### src/rtl/call_ret_sequencer.sv
// Micro-op sequencer for CALL/RET/INT/RTI: freezes fetch, injects push/pop
// micro-ops into decode, gathers popped words and ends with a one-cycle PC load.
module call_ret_sequencer #(
    parameter int              DATA_W        = 16,
    parameter int              PC_W          = 32,
    parameter int              OP_W          = 16,
    parameter logic [OP_W-1:0] PUSH_PC_BASE  = 16'h6008,
    parameter logic [OP_W-1:0] POP_PC_BASE   = 16'h7008,
    parameter logic [OP_W-1:0] PUSH_FLAGS_OP = 16'h6010,
    parameter logic [OP_W-1:0] POP_FLAGS_OP  = 16'h7010,
    parameter logic [OP_W-1:0] NOP_OP        = 16'h0000,
    parameter logic [PC_W-1:0] INT_VECTOR    = 32'h0000_0000
) (
    input  logic              clk,
    input  logic              reset,
    input  logic              call,
    input  logic              ret,
    input  logic              intr,
    input  logic              rti,
    input  logic [DATA_W-1:0] rdst_value,
    input  logic [DATA_W-1:0] mem_data,
    input  logic              mem_valid,
    output logic [OP_W-1:0]   out_op,
    output logic              op_valid,
    output logic              stall,
    output logic              change_pc,
    output logic [PC_W-1:0]   pc_out,
    output logic [DATA_W-1:0] flags_out,
    output logic              flags_load,
    output logic              busy
);
    localparam int               PC_WORDS = PC_W / DATA_W;
    localparam int               IDX_W    = 2;
    localparam logic [IDX_W-1:0] LAST_IDX = IDX_W'(PC_WORDS - 1);

    typedef enum logic [2:0] {
        S_IDLE,
        S_PUSH,
        S_PUSHF,
        S_POPF_ISSUE,
        S_POPF_WAIT,
        S_POP_ISSUE,
        S_POP_WAIT,
        S_CHANGE
    } state_t;

    state_t           state;
    logic [IDX_W-1:0] idx;
    logic             is_int;
    logic             pend_int;
    logic [PC_W-1:0]  target;
    logic [PC_W-1:0]  target_merged;
    logic             take_int;
    logic             take_call;
    logic             take_ret;
    logic             take_rti;

    // An interrupt may chain straight out of CHANGE; other requests need IDLE.
    always_comb begin
        take_int  = ((state == S_IDLE) || (state == S_CHANGE)) && (intr || pend_int);
        take_call = (state == S_IDLE) && !take_int && call;
        take_ret  = (state == S_IDLE) && !take_int && !call && ret;
        take_rti  = (state == S_IDLE) && !take_int && !call && !ret && rti;
    end

    // Return PC with the word arriving this cycle already folded in, so the
    // last pop can go straight to CHANGE.
    always_comb begin
        target_merged = target;
        target_merged[int'(idx)*DATA_W +: DATA_W] = mem_data;
    end

    // NOTE: every output is assigned from next-state decisions inside this one
    // clocked block with non-blocking assignments, so all outputs are flops.
    always_ff @(posedge clk) begin
        if (!reset) begin
            state      <= S_IDLE;
            idx        <= '0;
            is_int     <= 1'b0;
            pend_int   <= 1'b0;
            target     <= '0;
            out_op     <= NOP_OP;
            op_valid   <= 1'b0;
            stall      <= 1'b0;
            change_pc  <= 1'b0;
            pc_out     <= '0;
            flags_out  <= '0;
            flags_load <= 1'b0;
            busy       <= 1'b0;
        end else begin
            change_pc  <= 1'b0;
            flags_load <= 1'b0;
            if (intr && (state != S_IDLE)) pend_int <= 1'b1;

            if (take_int) begin
                pend_int <= 1'b0;
                is_int   <= 1'b1;
                target   <= INT_VECTOR;
                idx      <= '0;
                state    <= S_PUSH;
                out_op   <= PUSH_PC_BASE;
                op_valid <= 1'b1;
                stall    <= 1'b1;
                busy     <= 1'b1;
            end else if (take_call) begin
                is_int   <= 1'b0;
                target   <= PC_W'(rdst_value);
                idx      <= '0;
                state    <= S_PUSH;
                out_op   <= PUSH_PC_BASE;
                op_valid <= 1'b1;
                stall    <= 1'b1;
                busy     <= 1'b1;
            end else if (take_ret) begin
                idx      <= LAST_IDX;
                state    <= S_POP_ISSUE;
                out_op   <= POP_PC_BASE + OP_W'(LAST_IDX);
                op_valid <= 1'b1;
                stall    <= 1'b1;
                busy     <= 1'b1;
            end else if (take_rti) begin
                state    <= S_POPF_ISSUE;
                out_op   <= POP_FLAGS_OP;
                op_valid <= 1'b1;
                stall    <= 1'b1;
                busy     <= 1'b1;
            end else begin
                unique case (state)
                    S_IDLE: begin
                        out_op   <= NOP_OP;
                        op_valid <= 1'b0;
                    end
                    S_PUSH: begin
                        if (idx != LAST_IDX) begin
                            idx    <= idx + 1'b1;
                            out_op <= PUSH_PC_BASE + OP_W'(idx + 1'b1);
                        end else if (is_int) begin
                            state  <= S_PUSHF;
                            out_op <= PUSH_FLAGS_OP;
                        end else begin
                            state     <= S_CHANGE;
                            change_pc <= 1'b1;
                            pc_out    <= target;
                            out_op    <= NOP_OP;
                            op_valid  <= 1'b0;
                        end
                    end
                    S_PUSHF: begin
                        state     <= S_CHANGE;
                        change_pc <= 1'b1;
                        pc_out    <= target;
                        out_op    <= NOP_OP;
                        op_valid  <= 1'b0;
                    end
                    S_POPF_ISSUE, S_POPF_WAIT: begin
                        if (mem_valid) begin
                            flags_out  <= mem_data;
                            flags_load <= 1'b1;
                            idx        <= LAST_IDX;
                            state      <= S_POP_ISSUE;
                            out_op     <= POP_PC_BASE + OP_W'(LAST_IDX);
                            op_valid   <= 1'b1;
                        end else begin
                            state    <= S_POPF_WAIT;
                            out_op   <= NOP_OP;
                            op_valid <= 1'b0;
                        end
                    end
                    S_POP_ISSUE, S_POP_WAIT: begin
                        if (!mem_valid) begin
                            state    <= S_POP_WAIT;
                            out_op   <= NOP_OP;
                            op_valid <= 1'b0;
                        end else if (idx == '0) begin
                            target    <= target_merged;
                            state     <= S_CHANGE;
                            change_pc <= 1'b1;
                            pc_out    <= target_merged;
                            out_op    <= NOP_OP;
                            op_valid  <= 1'b0;
                        end else begin
                            target   <= target_merged;
                            idx      <= idx - 1'b1;
                            state    <= S_POP_ISSUE;
                            out_op   <= POP_PC_BASE + OP_W'(idx - 1'b1);
                            op_valid <= 1'b1;
                        end
                    end
                    S_CHANGE: begin
                        state <= S_IDLE;
                        stall <= 1'b0;
                        busy  <= 1'b0;
                    end
                    default: state <= S_IDLE;
                endcase
            end
        end
    end

endmodule

### config.mk
export PLATFORM = ihp-sg13g2
export DESIGN_NAME = call_ret_sequencer
export DESIGN_NICKNAME = d
export VERILOG_FILES = /design/src/rtl/call_ret_sequencer.sv
export SDC_FILE = /design/constraint.sdc
export NUM_CORES = 1
export LEC_CHECK = 0
export CORE_MARGIN = 20
export CORE_UTILIZATION = 25
export CTS_BUF_LIST = sg13g2_buf_8
export CTS_CLUSTER_DIAMETER = 100
export DETAILED_ROUTE_END_ITERATION = 16
export DONT_BUFFER_PORTS = 1
export PLACE_DENSITY = 0.41
export SLEW_MARGIN = 10
export SYNTH_ARGS = -nofsm -noshare
export SYNTH_HDL_FRONTEND = slang
export SYNTH_SLANG_ARGS = --single-unit
export TNS_END_PERCENT = 1
### constraint.sdc
create_clock -name clk -period 2.3 [get_ports clk]
set_clock_uncertainty 0.15 [all_clocks]
set_input_delay 0 -clock clk [delete_from_list [all_inputs] [get_ports clk]]
set_output_delay 0 -clock clk [all_outputs]
set_load 0.01 [all_outputs]
# Yosys cells after proc, flatten, opt, wreduce, memory -nomap -nowiden
# Cells that the tools add are included.
[op_classes]
n_addsub = 7
n_mul = 0
div_mod_pow = 0
n_lt_le_gt_ge = 0
eq_ne = 26
shift = 2
mux = 60
bitwise = 6
reduce_logical = 48
[ops]
columns = ["operator", "n"]
rows = [
  ["2-to-1 mux 16 bit", 8],
  ["2-to-1 mux 32 bit", 4],
  ["one-hot mux 32 bit (3 select lines)", 1],
  ["2-to-1 mux 15 bit", 6],
  ["one-hot mux 16 bit (4 select lines)", 1],
  ["negation 6 -> 33 bit", 1],
  ["variable shift 16 x 33 -> 32 bit (first input constant)", 1],
  ["variable part select 16 x 33 -> 32 bit", 1],
  ["bitwise mux 32 bit", 1],
  ["2-to-1 mux 1 bit", 25],
  ["inequality test 2 bit (second input constant)", 10],
  ["AND reduction 6 bit", 3],
  ["adder 15 x 16 -> 16 bit (first input constant)", 1],
  ["adder 15 x 3 -> 16 bit (first input constant)", 1],
  ["inequality test 3 bit (second input constant)", 5],
  ["one-hot mux 3 bit (5 select lines)", 1],
  ["equality test 3 bit (second input constant)", 4],
  ["2-to-1 mux 2 bit", 6],
  ["2-to-1 mux 3 bit", 4],
  ["inequality test 6 bit (second input constant)", 2],
  ["nonzero test 6 bit", 2],
  ["nonzero test 5 bit", 2],
  ["AND reduction 9 bit", 1],
  ["nonzero test 3 bit", 3],
  ["30 further kinds", 55],
]
[totals]
regBits = 107
latchBits = 0
mem_bits_rw = 0
rom_bits = 0
in_bits = 39
out_inout_bits = 69
wordCells = 168
mem_count = 0

# Depth between registers and ports, before layout
# Gate-level depths: netlist (run 1).
[logic_depth]
ltp_word = 12
ltp_mapped = 10

# Worst setup path before layout (run 1)
# Ideal clock, no wire load.
[synth_timing]
kind = "reg2reg"
start = "register state[1]"
end = "register target[12]"
setup_ns = 0.129
arrival_ns = 1.019
required_time_ns = 2.021
path_slack_ns = 1.002
path_stages_with_launch = 9
n_path_buf = 3
period_less_slack_ns = 1.298
path_cell_list = "dfrbpq_1 > buf_8 > buf_16 > xor2_1 > nand3_1 > buf_4 > mux2_1 > nor2b_2 > nor3_1"
[synth_via]
elab_chain_cells = 10
[synth_rtl]
columns = ["item", "line", "text"]
rows = [
  ["start: declaration", "47", "state_t state;"],
  ["start signal: assignment", "77", "state <= S_IDLE;"],
  ["start signal: assignment", "100", "state <= S_PUSH;"],
  ["start signal: assignment", "109", "state <= S_PUSH;"],
  ["equality test 3 bit / logical NOT 3 bit (equally long branches)", "60, 61, 62", ""],
  ["logical OR 1 bit", "60", "take_int = ((state == S_IDLE) || (state == S_CHANGE)) && (intr || pend_int);"],
  ["logical AND 1 bit", "60", ""],
  ["logical NOT 1 bit", "61, 62, 63", ""],
  ["logical AND 1 bit", "61, 62, 63", ""],
  ["logical AND 1 bit", "62, 63", ""],
  ["logical AND 1 bit (2 in a row)", "63", "take_rti = (state == S_IDLE) && !take_int && !call && !ret && rti;"],
  ["inequality test 2 bit (no line)", "n/a", ""],
  ["AND reduction 4 bit (no line)", "n/a", ""],
  ["end signal: assignment", "107", "target <= PC_W'(rdst_value);"],
  ["end signal: assignment", "175", "target <= target_merged;"],
  ["end signal: assignment", "182", "target <= target_merged;"],
  ["end: declaration", "51", "logic [PC_W-1:0] target;"],
]
# Parallel ways exist; a longest one is shown, timed or not.
# A chain may end at the register's enable or synchronous reset.

# Worst setup path in the final report (run 1)
[layout_timing]
start = "register state[1]"
end = "register pc_out[15]"
[layout_via]
elab_chain_cells = 10
[layout_rtl]
columns = ["item", "line", "text"]
rows = [
  ["equality test 3 bit / logical NOT 3 bit (equally long branches)", "60, 61, 62", ""],
  ["logical OR 1 bit", "60", ""],
  ["logical AND 1 bit", "60", ""],
  ["logical NOT 1 bit", "61, 62, 63", ""],
  ["logical AND 1 bit", "61, 62, 63", ""],
  ["logical AND 1 bit", "62, 63", ""],
  ["logical AND 1 bit (2 in a row)", "63", ""],
  ["NOT 1 bit (no line)", "n/a", ""],
  ["AND reduction 9 bit (no line)", "n/a", ""],
  ["end signal: assignment", "143", "pc_out <= target;"],
  ["end signal: assignment", "151", "pc_out <= target;"],
  ["end signal: assignment", "178", "pc_out <= target_merged;"],
  ["end: declaration", "27", "output logic [PC_W-1:0] pc_out,"],
]
# Parallel ways exist; a longest one is shown, timed or not.

==> results of run 1 <==
[stage by stage]
stage,utilization,std cells,power (W),hold WS [ps],instance area (um2)
2_1_floorplan,-,666,0.00333,-47.9,10500
3_3_place_gp,0.266,654,0.00347,-36.3,10100
3_5_place_dp,0.266,654,0.00347,-31.7,10100
4_1_cts,0.309,757,0.00465,2.28,11700
5_1_grt,0.311,765,0.00484,23.9,11800
6_report,0.311,765,0.00461,26.7,11800
[worst min-delay path by stage]
stage / start / endpoint / slack [ps] / cells past startpoint
6_report: mem_valid / idx[0] / 30 / 3
3_3_place_gp: mem_data[3] / target[19] / -40 / 2
2_1_floorplan: mem_data[0] / target[16] / -50 / 2
3_5_place_dp: mem_data[4] / target[20] / -30 / 2
5_1_grt: mem_valid / idx[0] / 20 / 3
4_1_cts: mem_valid / idx[0] / 2 / 3
[state kept, by name, indices dropped and copies added, names as in the netlist]
name / count
pc_out: 32
busy: 1
op_valid: 1
is_int: 1
target: 32
pend_int: 1
flags_out: 16
state: 3
flags_load: 1
change_pc: 1
out_op: 7
idx: 2
[power groups by stage]
stage / Combinational, W / Clock, W / Sequential (W)
3_3_place_gp: 0.000678 / 0 / 0.00279
6_report: 0.000835 / 0.00103 / 0.00275
4_1_cts: 0.000827 / 0.00106 / 0.00277
3_5_place_dp: 0.000677 / 0 / 0.00279
2_1_floorplan: 0.000615 / 0 / 0.00271
5_1_grt: 0.000925 / 0.00113 / 0.00278
[Yosys cell counts, types with 2 or more instances]
cell type / count / area, um2
buf_1: 20 / 145
inv_1: 20 / 109
a21oi_1: 49 / 445
nor2b_1: 7 / 63.5
or2_1: 7 / 63.5
a221oi_1: 3 / 43.5
buf_4: 17 / 247
nand2b_1: 6 / 54.4
nand3b_1: 2 / 25.4
nand3_1: 9 / 81.6
a22oi_1: 10 / 108
nor4_2: 10 / 218
nor2_1: 46 / 334
mux2_1: 23 / 417
o21ai_1: 46 / 417
a21oi_2: 29 / 421
nand2_1: 39 / 283
and2_1: 20 / 181
buf_8: 10 / 236
dfrbpq_1: 98 / 4800
buf_2: 13 / 118
or3_1: 3 / 38.1
nor2b_2: 8 / 102
nor3_1: 18 / 163
and3_1: 3 / 38.1
nor2_2: 36 / 392
[cells by family (layout without fill, tap and decap cells)]
family          Yosys count  after routing  share of synthesized area
simple gates            219            219                      0.217
flops                    98             98                      0.495
xor+xnor                  1              1                    0.00150
buf+inv                  81            180                     0.0928
other cells               2            106                    0.00150
compound gates          138            138                      0.149
mux                      23             23                     0.0430
[critical path, delay by kind of cell (launching register included)]
family | cells | cell delay, ps
AO/OA/AOI/OAI | 3 | 450
AND/OR/NAND/NOR | 2 | 260
flip-flops | 1 | 210
buffers and inverters | 4 | 1020
[routing by layer]
layer / up-vias / global-route usage
Metal5: - / 0
Metal3: 47 / 0.0990
Metal2: 1988 / 0.133
Metal1: 2254 / -
Metal4: 0 / 0
[timing repair]
action	CTS	global route
gates resized for setup	0	3
endpoints found under the hold margin	97	0
setup buffers	0	3
hold buffers	72	0
setup endpoints to repair	0	4
[cell type report]
cell class	instances	area, um2
tie	106	769
fill	2532	26100
clock buffer	17	401
inverter	20	109
multi-input combinational	381	3990
clock inverter	14	76.2
sequential	98	4800
timing repair buffer	129	1630
==> results.py, run 1 <==
metrics = {
    "setup_path": {
        "r2r-end": "pc_out[15]",
        "critPathKind": "register to register",
        "crit_path_max_incr_delay_ps": 400,
        "critPathLaunch": "state[1]",
        "start_kind": "register",
        "rrSetupSlack_ps": 90,
        "reg2regPathDepth": 9,
        "required_ps": 2270,
        "cpMaxStageDelayCell": "dlygate4sd3_1",
        "crit-reg2reg-launch": "state[1]",
        "cp-end-kind": "register",
        "cp-endpoint": "pc_out[15]",
        "crit_chain": "buf_2, buf_1, and2_1, or2_1, a221oi_1, o21ai_1, dlygate4sd3_1, a21oi_1, dlygate4sd3_1",
        "critPathMaxFanout": 7,
        "cp_common_cell": "dlygate4sd3_1",
        "critPathArrivalTime_ps": 2180,
    },
    "clocking": {
        "cts.sinks": 98,
        "cts_tree": "done",
        "clock_latency_ps": 240,
        "cts_made_buffers": 17,
        "cts-htree-levels": 4,
        "clockBufferDepth": 2,
        "cts-root-buf": "buf_8",
        "path_clk_slew_ps": 30,
    },
    "pwr": {
        "p_leak_nw": 1680,
        "p_seq_frac": 0.596,
        "clkPwrFrac": 0.223,
        "p_sw_w": 0.00109,
        "ir_drop_v": 0.00483,
        "p_sw_frac": 0.236,
        "powerDensity_nw_per_um2": 392,
        "p_int_w": 0.00352,
        "combPwrFrac": 0.181,
    },
    "timing": {
        "period_share": 0.960,
        "max_slew_margin": 0.832,
        "fmaxAchievable_ghz": 0.453,
        "worst_pin_slew_ps": 421,
        "setup_tns_ps": 0,
        "setup-violations-final": 0,
        "drv_fanout": 1,
        "hold_violations": 0,
        "drv_slew": 0,
        "fin_crit_ps": 2210,
        "setup_slack_ps": 91.6,
    },
    "drt": {
        "drt.antenna.violating_nets": 0,
        "avgViaCountPerCell": 5.61,
        "wl_per_cell_um": 31.2,
        "drt_iter0_markers": 140,
        "top_layer": "Metal4",
        "wirelength_um": 23900,
        "dr_wl_metal3_um": 11400,
        "vias": 4289,
        "wl_metal2_um": 12100,
        "drc": 0,
        "drt-pass1-iter-count": 4,
        "route.metal4.wl_um": 381,
    },
    "grt": {
        "grt-ovfl-total": 0,
        "grt_pass1_vias": 4609,
        "grt_usage": 0.0571,
        "grt_pass1_wl_um": 34800,
        "antenna_found_initial": 0,
        "grt_start_max_net_pins": 35,
    },
    "synth": {
        "avgSynthCellArea_um2": 17.3,
        "synth_cell_type_count": 36,
        "yosys_warnings": 1,
        "synth_seq_area_share": 0.495,
        "synth_ff_type": "dfrbpq_1",
        "netlist_area_um2": 9700,
        "ys_ff_latch": 98,
        "postSynthCellCount": 562,
    },
    "floorplanning": {
        "start_util": 0.256,
        "ios": 108,
        "fp.coreArea_um2": 37800,
        "die_area_um2": 56100,
        "die_x_um": 237,
        "fp-row-count": 51,
        "die_h_um": 237,
        "taps": 0,
    },
    "status": {
        "status": "finished, violations left",
        "violations": "fanout limit",
    },
    "flow_run": {
        "max-cap-violations": 0,
    },
    "finish": {
        "syn_to_final_growth_pct": 21.5,
        "num_antenna_cells": 0,
        "layout_common_cells": "98 x dfrbpq_1, 98 x tiehi, 72 x dlygate4sd3_1, 49 x a21oi_1",
        "fin_nets": 792,
        "drive_above_1_share": 0.150,
    },
    "hold_path": {
        "hold_path.class": "primary input to register",
    },
    "placed_design": {
        "dp_hpwl_um": 17700,
        "io_buffers": 0,
        "post-place-ws_ps": 440,
        "gp_congestion": 0.521,
    },
}
No activity file was read; power rests on OpenSTA's default activity.
==> run 2: changes to the inputs <==
--- a/config.mk
+++ b/config.mk
@@ -5,6 +5,7 @@
 export SDC_FILE = /design/constraint.sdc
 export NUM_CORES = 1
 export LEC_CHECK = 0
+export ABC_AREA = 1
 export CORE_MARGIN = 20
 export CORE_UTILIZATION = 25
 export CTS_BUF_LIST = sg13g2_buf_8
==> results.py, run 2 <==
metrics = {
    "synth": {
        "synth_seq_area_share": 0.497,
        "synth_top_area_share": 0.497,
        "ys_top_cells_by_area": "dfrbpq_1 50%, a21oi_1 8.2%, o21ai_1 7.8%",
        "netlist_area_um2": 9670,
        "synth_commonest_cells": "98 x dfrbpq_1, 87 x a21oi_1, 83 x o21ai_1",
        "synth-simple-area-share": 0.219,
        "synth_comb_area_leader": "simple AND/OR/NAND/NOR gates",
        "synth_area_leader_cell": "dfrbpq_1",
        "yosys_warnings": 1,
        "postSynthCellCount": 650,
        "avgSynthCellArea_um2": 14.9,
        "synth_compound_area_frac": 0.194,
        "synth_cell_type_count": 28,
        "synth.area.mux_share": 0,
        "yosysMostFrequentCell": "dfrbpq_1",
        "synth-xor-area-share": 0,
        "ys_ff_latch": 98,
        "synth_ff_type": "dfrbpq_1",
    },
    "pwr": {
        "total_power_w": 0.00621,
        "p_leak_nw": 1670,
        "ir_drop_v": 0.00573,
        "powerDensity_nw_per_um2": 534,
    },
    "setup_path": {
        "critPathArrivalTime_ps": 2040,
        "rrSetupSlack_ps": 230,
        "required_ps": 2270,
        "cpMaxStageDelayCell": "dlygate4sd3_1",
        "reg2regPathDepth": 11,
        "crit_chain": "buf_1, nand2_1, inv_1, nor2_1, inv_1, nand2_1, nand2_1, nand2_1, dlygate4sd3_1, nor2b_1, dlygate4sd3_1",
        "cp.depth": 11,
        "crit_buf_inv": 5,
        "crit-reg2reg-launch": "idx[0]",
        "critPathLaunch": "idx[0]",
        "cp-end-kind": "register",
        "r2r-end": "state[0]",
        "crit_path_max_incr_delay_ps": 380,
        "critPathMaxFanout": 8,
        "critPathKind": "register to register",
        "cp-endpoint": "state[0]",
        "start_kind": "register",
        "cpLargestDelayFamily": "buffers and inverters",
        "cp_common_cell": "nand2_1",
    },
    "clocking": {
        "cts-htree-levels": 4,
        "postCtsHoldBufs": 52,
        "cts.sinks": 98,
        "clock_latency_ps": 240,
        "cts_setup_buffers": 0,
        "path_clk_slew_ps": 40,
        "clockBufferDepth": 2,
        "post_cts_resized": 0,
        "cts_made_buffers": 17,
        "cts_tree": "done",
        "cts-root-buf": "buf_8",
    },
    "status": {
        "status": "finished, violations left",
        "violations": "hold timing, fanout limit",
    },
    "drt": {
        "dr_wl_metal3_um": 11600,
        "vias": 4625,
        "route.metal4.wl_um": 135,
        "drt_iter0_markers": 178,
        "drt.antenna.violating_nets": 0,
        "wl_per_cell_um": 29.0,
        "drt-pass1-iter-count": 4,
        "drc": 0,
        "avgViaCountPerCell": 5.50,
        "wirelength_um": 24400,
        "wl_metal2_um": 12700,
    },
    "timing": {
        "rsz0062_at_grt": "false",
        "setup-violations-final": 0,
        "fin_crit_ps": 2070,
        "hold_violations": 2,
        "max_slew_margin": 0.881,
        "worst_pin_slew_ps": 297,
        "setup_tns_ps": 0,
        "drv_slew": 0,
        "setup_slack_ps": 232,
        "period_share": 0.899,
        "drv_fanout": 1,
        "fmaxAchievable_ghz": 0.484,
        "whs_ps": -8.06,
    },
    "finish": {
        "final.fill_count": 2581,
        "reg.largest.list": "pc_out x32, target x32, flags_out x16",
        "num_antenna_cells": 0,
        "syn_to_final_growth_pct": 20.2,
        "layout_common_cells": "98 x dfrbpq_1, 98 x tiehi, 87 x a21oi_1, 83 x o21ai_1, 80 x nand2_1",
        "drive_above_1_share": 0.0713,
        "fin_nets": 868,
        "stdcell_count": 841,
    },
    "grt": {
        "grt_usage": 0.0571,
        "grt_pass1_vias": 4864,
        "antenna_found_initial": 0,
        "grt_pass1_wl_um": 35200,
        "grt_start_max_net_pins": 31,
        "grt-ovfl-total": 0,
    },
    "floorplanning": {
        "taps": 0,
        "die_h_um": 237,
        "die_x_um": 237,
        "die_area_um2": 56000,
        "fp-row-count": 51,
        "start_util": 0.255,
        "fp.coreArea_um2": 37800,
        "ios": 108,
    },
    "placed_design": {
        "dp.cells": 750,
        "io_buffers": 0,
        "post-place-ws_ps": 512,
        "gp_congestion": 0.495,
        "dp_hpwl_um": 18500,
    },
    "hold_path": {
        "hold_path.class": "primary input to register",
    },
    "flow_run": {
        "max-cap-violations": 0,
    },
}
==> run 2: changes by cell type in the layout (fill, tap and decap cells not counted), moves of 20 or more <==
cell	delta
nand2_1	+41
a21oi_1	+38
o21ai_1	+37
nor2_1	+33
inv_1	+31
nor2_2	-30
a21oi_2	-28
mux2_1	-23
dlygate4sd3_1	-20
==> run 2: final cells by class <==
type                            instances  area (um2)  area share
Multi-Input combinational cell        442        4000       0.344
Tie cell                              106         769      0.0662
Clock buffer                           17         401      0.0345
Inverter                               56         321      0.0276
Timing Repair Buffer                  108        1260       0.108
Sequential cell                        98        4800       0.413
Clock inverter                         14        76.2     0.00656
==> run 2: routing by layer <==
layer | vias up | global-route usage | part of all wire
Metal1 | 2491 | - | -
Metal2 | 2092 | 0.132 | 0.52
Metal3 | 42 | 0.0995 | 0.48
Metal4 | 0 | 0 | 0.0055
Metal5 | - | 0 | 0
==> run 2: worst min-delay path by stage <==
| stage | to | cells past startpoint | from |
|---|---|---|---|
| after floorplan | flags_out[0] | 2 | mem_data[0] |
| after global placement | state[0] | 2 | reset |
| after detailed placement | state[0] | 2 | reset |
| after CTS | out_op[12] | 4 | mem_valid |
| after global routing | flags_out[13] | 3 | mem_valid |
| final | flags_out[13] | 3 | mem_valid |
==> run 2: tightest hold or removal path, stage by stage <==
cell	delay [ps]
nand3_1	50
buf_1	190
a21oi_1	100
==> run 2: report_power, final <==
part / switching, W / total, W / internal (W)
Combinational: 0.00112 / 0.00186 / 0.000739
Clock: 0.000483 / 0.00104 / 0.000558
Sequential: 0.000324 / 0.00330 / 0.00298
Total: 0.00193 / 0.00621 / 0.00427
==> run 2: cells by family after synthesis <==
group | Yosys count
compound gates | 197
buf+inv | 108
simple gates | 245
flops | 98
other cells | 2
==> run 2: stage by stage <==
| step | cell area [um2] | utilization |
|---|---|---|
| floorplan | 10400 | - |
| global placement | 10200 | 0.270 |
| detailed placement | 10200 | 0.270 |
| CTS | 11600 | 0.305 |
| global route | 11600 | 0.307 |
| finish | 11600 | 0.307 |
==> run 3: changes to the inputs <==
--- a/config.mk
+++ b/config.mk
@@ -12,6 +12,7 @@
 export CTS_CLUSTER_DIAMETER = 100
 export DETAILED_ROUTE_END_ITERATION = 16
 export DONT_BUFFER_PORTS = 1
+export HOLD_SLACK_MARGIN = 0.02
 export PLACE_DENSITY = 0.41
 export SLEW_MARGIN = 10
 export SYNTH_ARGS = -nofsm -noshare
==> constraint.sdc (replaced) <==
create_clock -name clk -period 2.3 [get_ports clk]
set_clock_uncertainty 0.15 [all_clocks]
set_input_delay 0.46 -clock clk [delete_from_list [all_inputs] [get_ports clk]]
set_output_delay 0.46 -clock clk [all_outputs]
set_load 0.01 [all_outputs]
==> results.py, run 3 (synthesis gave the netlist of run 2 again) <==
metrics = {
    "setup_path": {
        "critPathLaunch": "state[2]",
        "crit_path_max_incr_delay_ps": 230,
        "critPathKind": "register to register",
        "critPathMaxFanout": 8,
        "crit-reg2reg-launch": "state[2]",
        "cpMaxStageDelayCell": "dfrbpq_1",
        "crit_buf_inv": 2,
        "crit_chain": "nor2_2, nand2_2, nor2_1, a21oi_1, nand2_2, buf_1, buf_1, o21ai_1, nor2b_1",
        "cp-end-kind": "register",
        "critPathArrivalTime_ps": 1730,
        "required_ps": 2260,
        "cpLargestDelayFamily": "simple AND/OR/NAND/NOR gates",
        "start_kind": "register",
    },
    "clocking": {
        "path_clk_slew_ps": 30,
        "cts_made_buffers": 17,
        "cts_setup_buffers": 0,
        "cts-root-buf": "buf_8",
        "clockBufferDepth": 2,
        "cts_tree": "done",
        "cts-htree-levels": 4,
        "post_cts_resized": 0,
        "postCtsHoldBufs": 0,
        "clock_latency_ps": 240,
        "cts.sinks": 98,
    },
    "grt": {
        "grt_usage": 0.0558,
        "grt_pass1_vias": 4513,
        "grt_pass1_wl_um": 33900,
        "antenna_found_initial": 0,
        "grt_start_max_net_pins": 38,
        "grt-ovfl-total": 0,
    },
    "floorplanning": {
        "die_h_um": 237,
        "fp-row-count": 51,
        "start_util": 0.255,
        "ios": 108,
        "taps": 0,
        "die_x_um": 237,
        "fp.coreArea_um2": 37800,
        "die_area_um2": 56000,
    },
    "drt": {
        "wl_metal2_um": 11800,
        "route.metal4.wl_um": 330,
        "drt_iter0_markers": 177,
        "drc": 0,
        "dr_wl_metal3_um": 11200,
        "vias": 4442,
        "drt.antenna.violating_nets": 0,
        "avgViaCountPerCell": 5.67,
        "wl_per_cell_um": 29.8,
        "wirelength_um": 23300,
        "drt-pass1-iter-count": 4,
    },
    "finish": {
        "num_antenna_cells": 0,
        "finish.utilization": 0.283,
        "drive_above_1_share": 0.0779,
        "fin_nets": 810,
        "layout_common_cells": "98 x dfrbpq_1, 98 x tiehi, 87 x a21oi_1, 83 x o21ai_1, 80 x nand2_1",
        "reg.largest.list": "pc_out x32, target x32, flags_out x16",
        "final.fill_count": 2669,
        "syn_to_final_growth_pct": 11.0,
    },
    "timing": {
        "fin_crit_ps": 1770,
        "worst_pin_slew_ps": 312,
        "fmaxAchievable_ghz": 0.565,
        "drv_slew": 0,
        "max_slew_margin": 0.876,
        "hold_violations": 0,
        "period_share": 0.769,
        "drv_fanout": 1,
        "setup-violations-final": 0,
        "setup_tns_ps": 0,
        "rsz0062_at_grt": "false",
    },
    "pwr": {
        "p_leak_nw": 1710,
        "total_power_w": 0.00606,
        "powerDensity_nw_per_um2": 565,
        "ir_drop_v": 0.00927,
    },
    "placed_design": {
        "io_buffers": 0,
        "gp_congestion": 0.492,
        "dp_hpwl_um": 18600,
    },
    "flow_run": {
        "max-cap-violations": 0,
    },
    "hold_path": {
        "hold_path.class": "primary input to register",
        "hp-start": "reset",
    },
    "status": {
        "status": "finished, violations left",
        "violations": "fanout limit",
    },
}
==> run 3: changes by cell type in the layout (fill, tap and decap cells not counted), sizes merged <==
cell	delta
buf	-6
dlygate4sd3	-52
==> run 3: metrics by stage <==
step                worst slack (ps)  hold WS, ps  cells  area (um2)
floorplan                        810          139    754       10400
global placement                 438          154    752       10300
finish                           530          162    783       10700
global route                     273          144    783       10700
CTS                              477          153    783       10700
detailed placement               395          158    752       10300
==> run 3: layout make-up <==
type | instances | area [um2] | area share
sequential | 98 | 4800 | 0.447
multi-input combinational | 442 | 4000 | 0.372
tie | 106 | 769 | 0.0717
clock buffer | 17 | 401 | 0.0374
timing repair buffer | 50 | 365 | 0.0340
inverter | 56 | 321 | 0.0299
clock inverter | 14 | 76.2 | 0.00710
==> run 3: path summary, 6_finish.rpt <==
kind	endpoint	slack [ps]	cells past startpoint
min reg2reg	target[26]	170	2
min	state[0]	160	2
max reg2reg	pc_out[19]	530	9
max	pc_out[19]	530	9
==> run 3: layer usage <==
layer | global-route usage | part of all wire
Metal2 | 0.126 | 0.50
Metal3 | 0.0985 | 0.48
Metal4 | 0.00149 | 0.014
Metal5 | 0 | 0.00082
==> run 3: worst register-to-register path: cells and delay by family, from the launching register on <==
family / cells / stage delay [ps]
and+or+nand+nor: 5 / 640
DFF: 1 / 230
buffers and inverters: 2 / 380
AOI/OAI and AO/OA: 2 / 240
==> run 3: report_power, final <==
group          total, W  switching [W]  internal, W
sequential      0.00330       0.000325      0.00298
combinational   0.00173        0.00109     0.000631
clock           0.00104       0.000478     0.000558
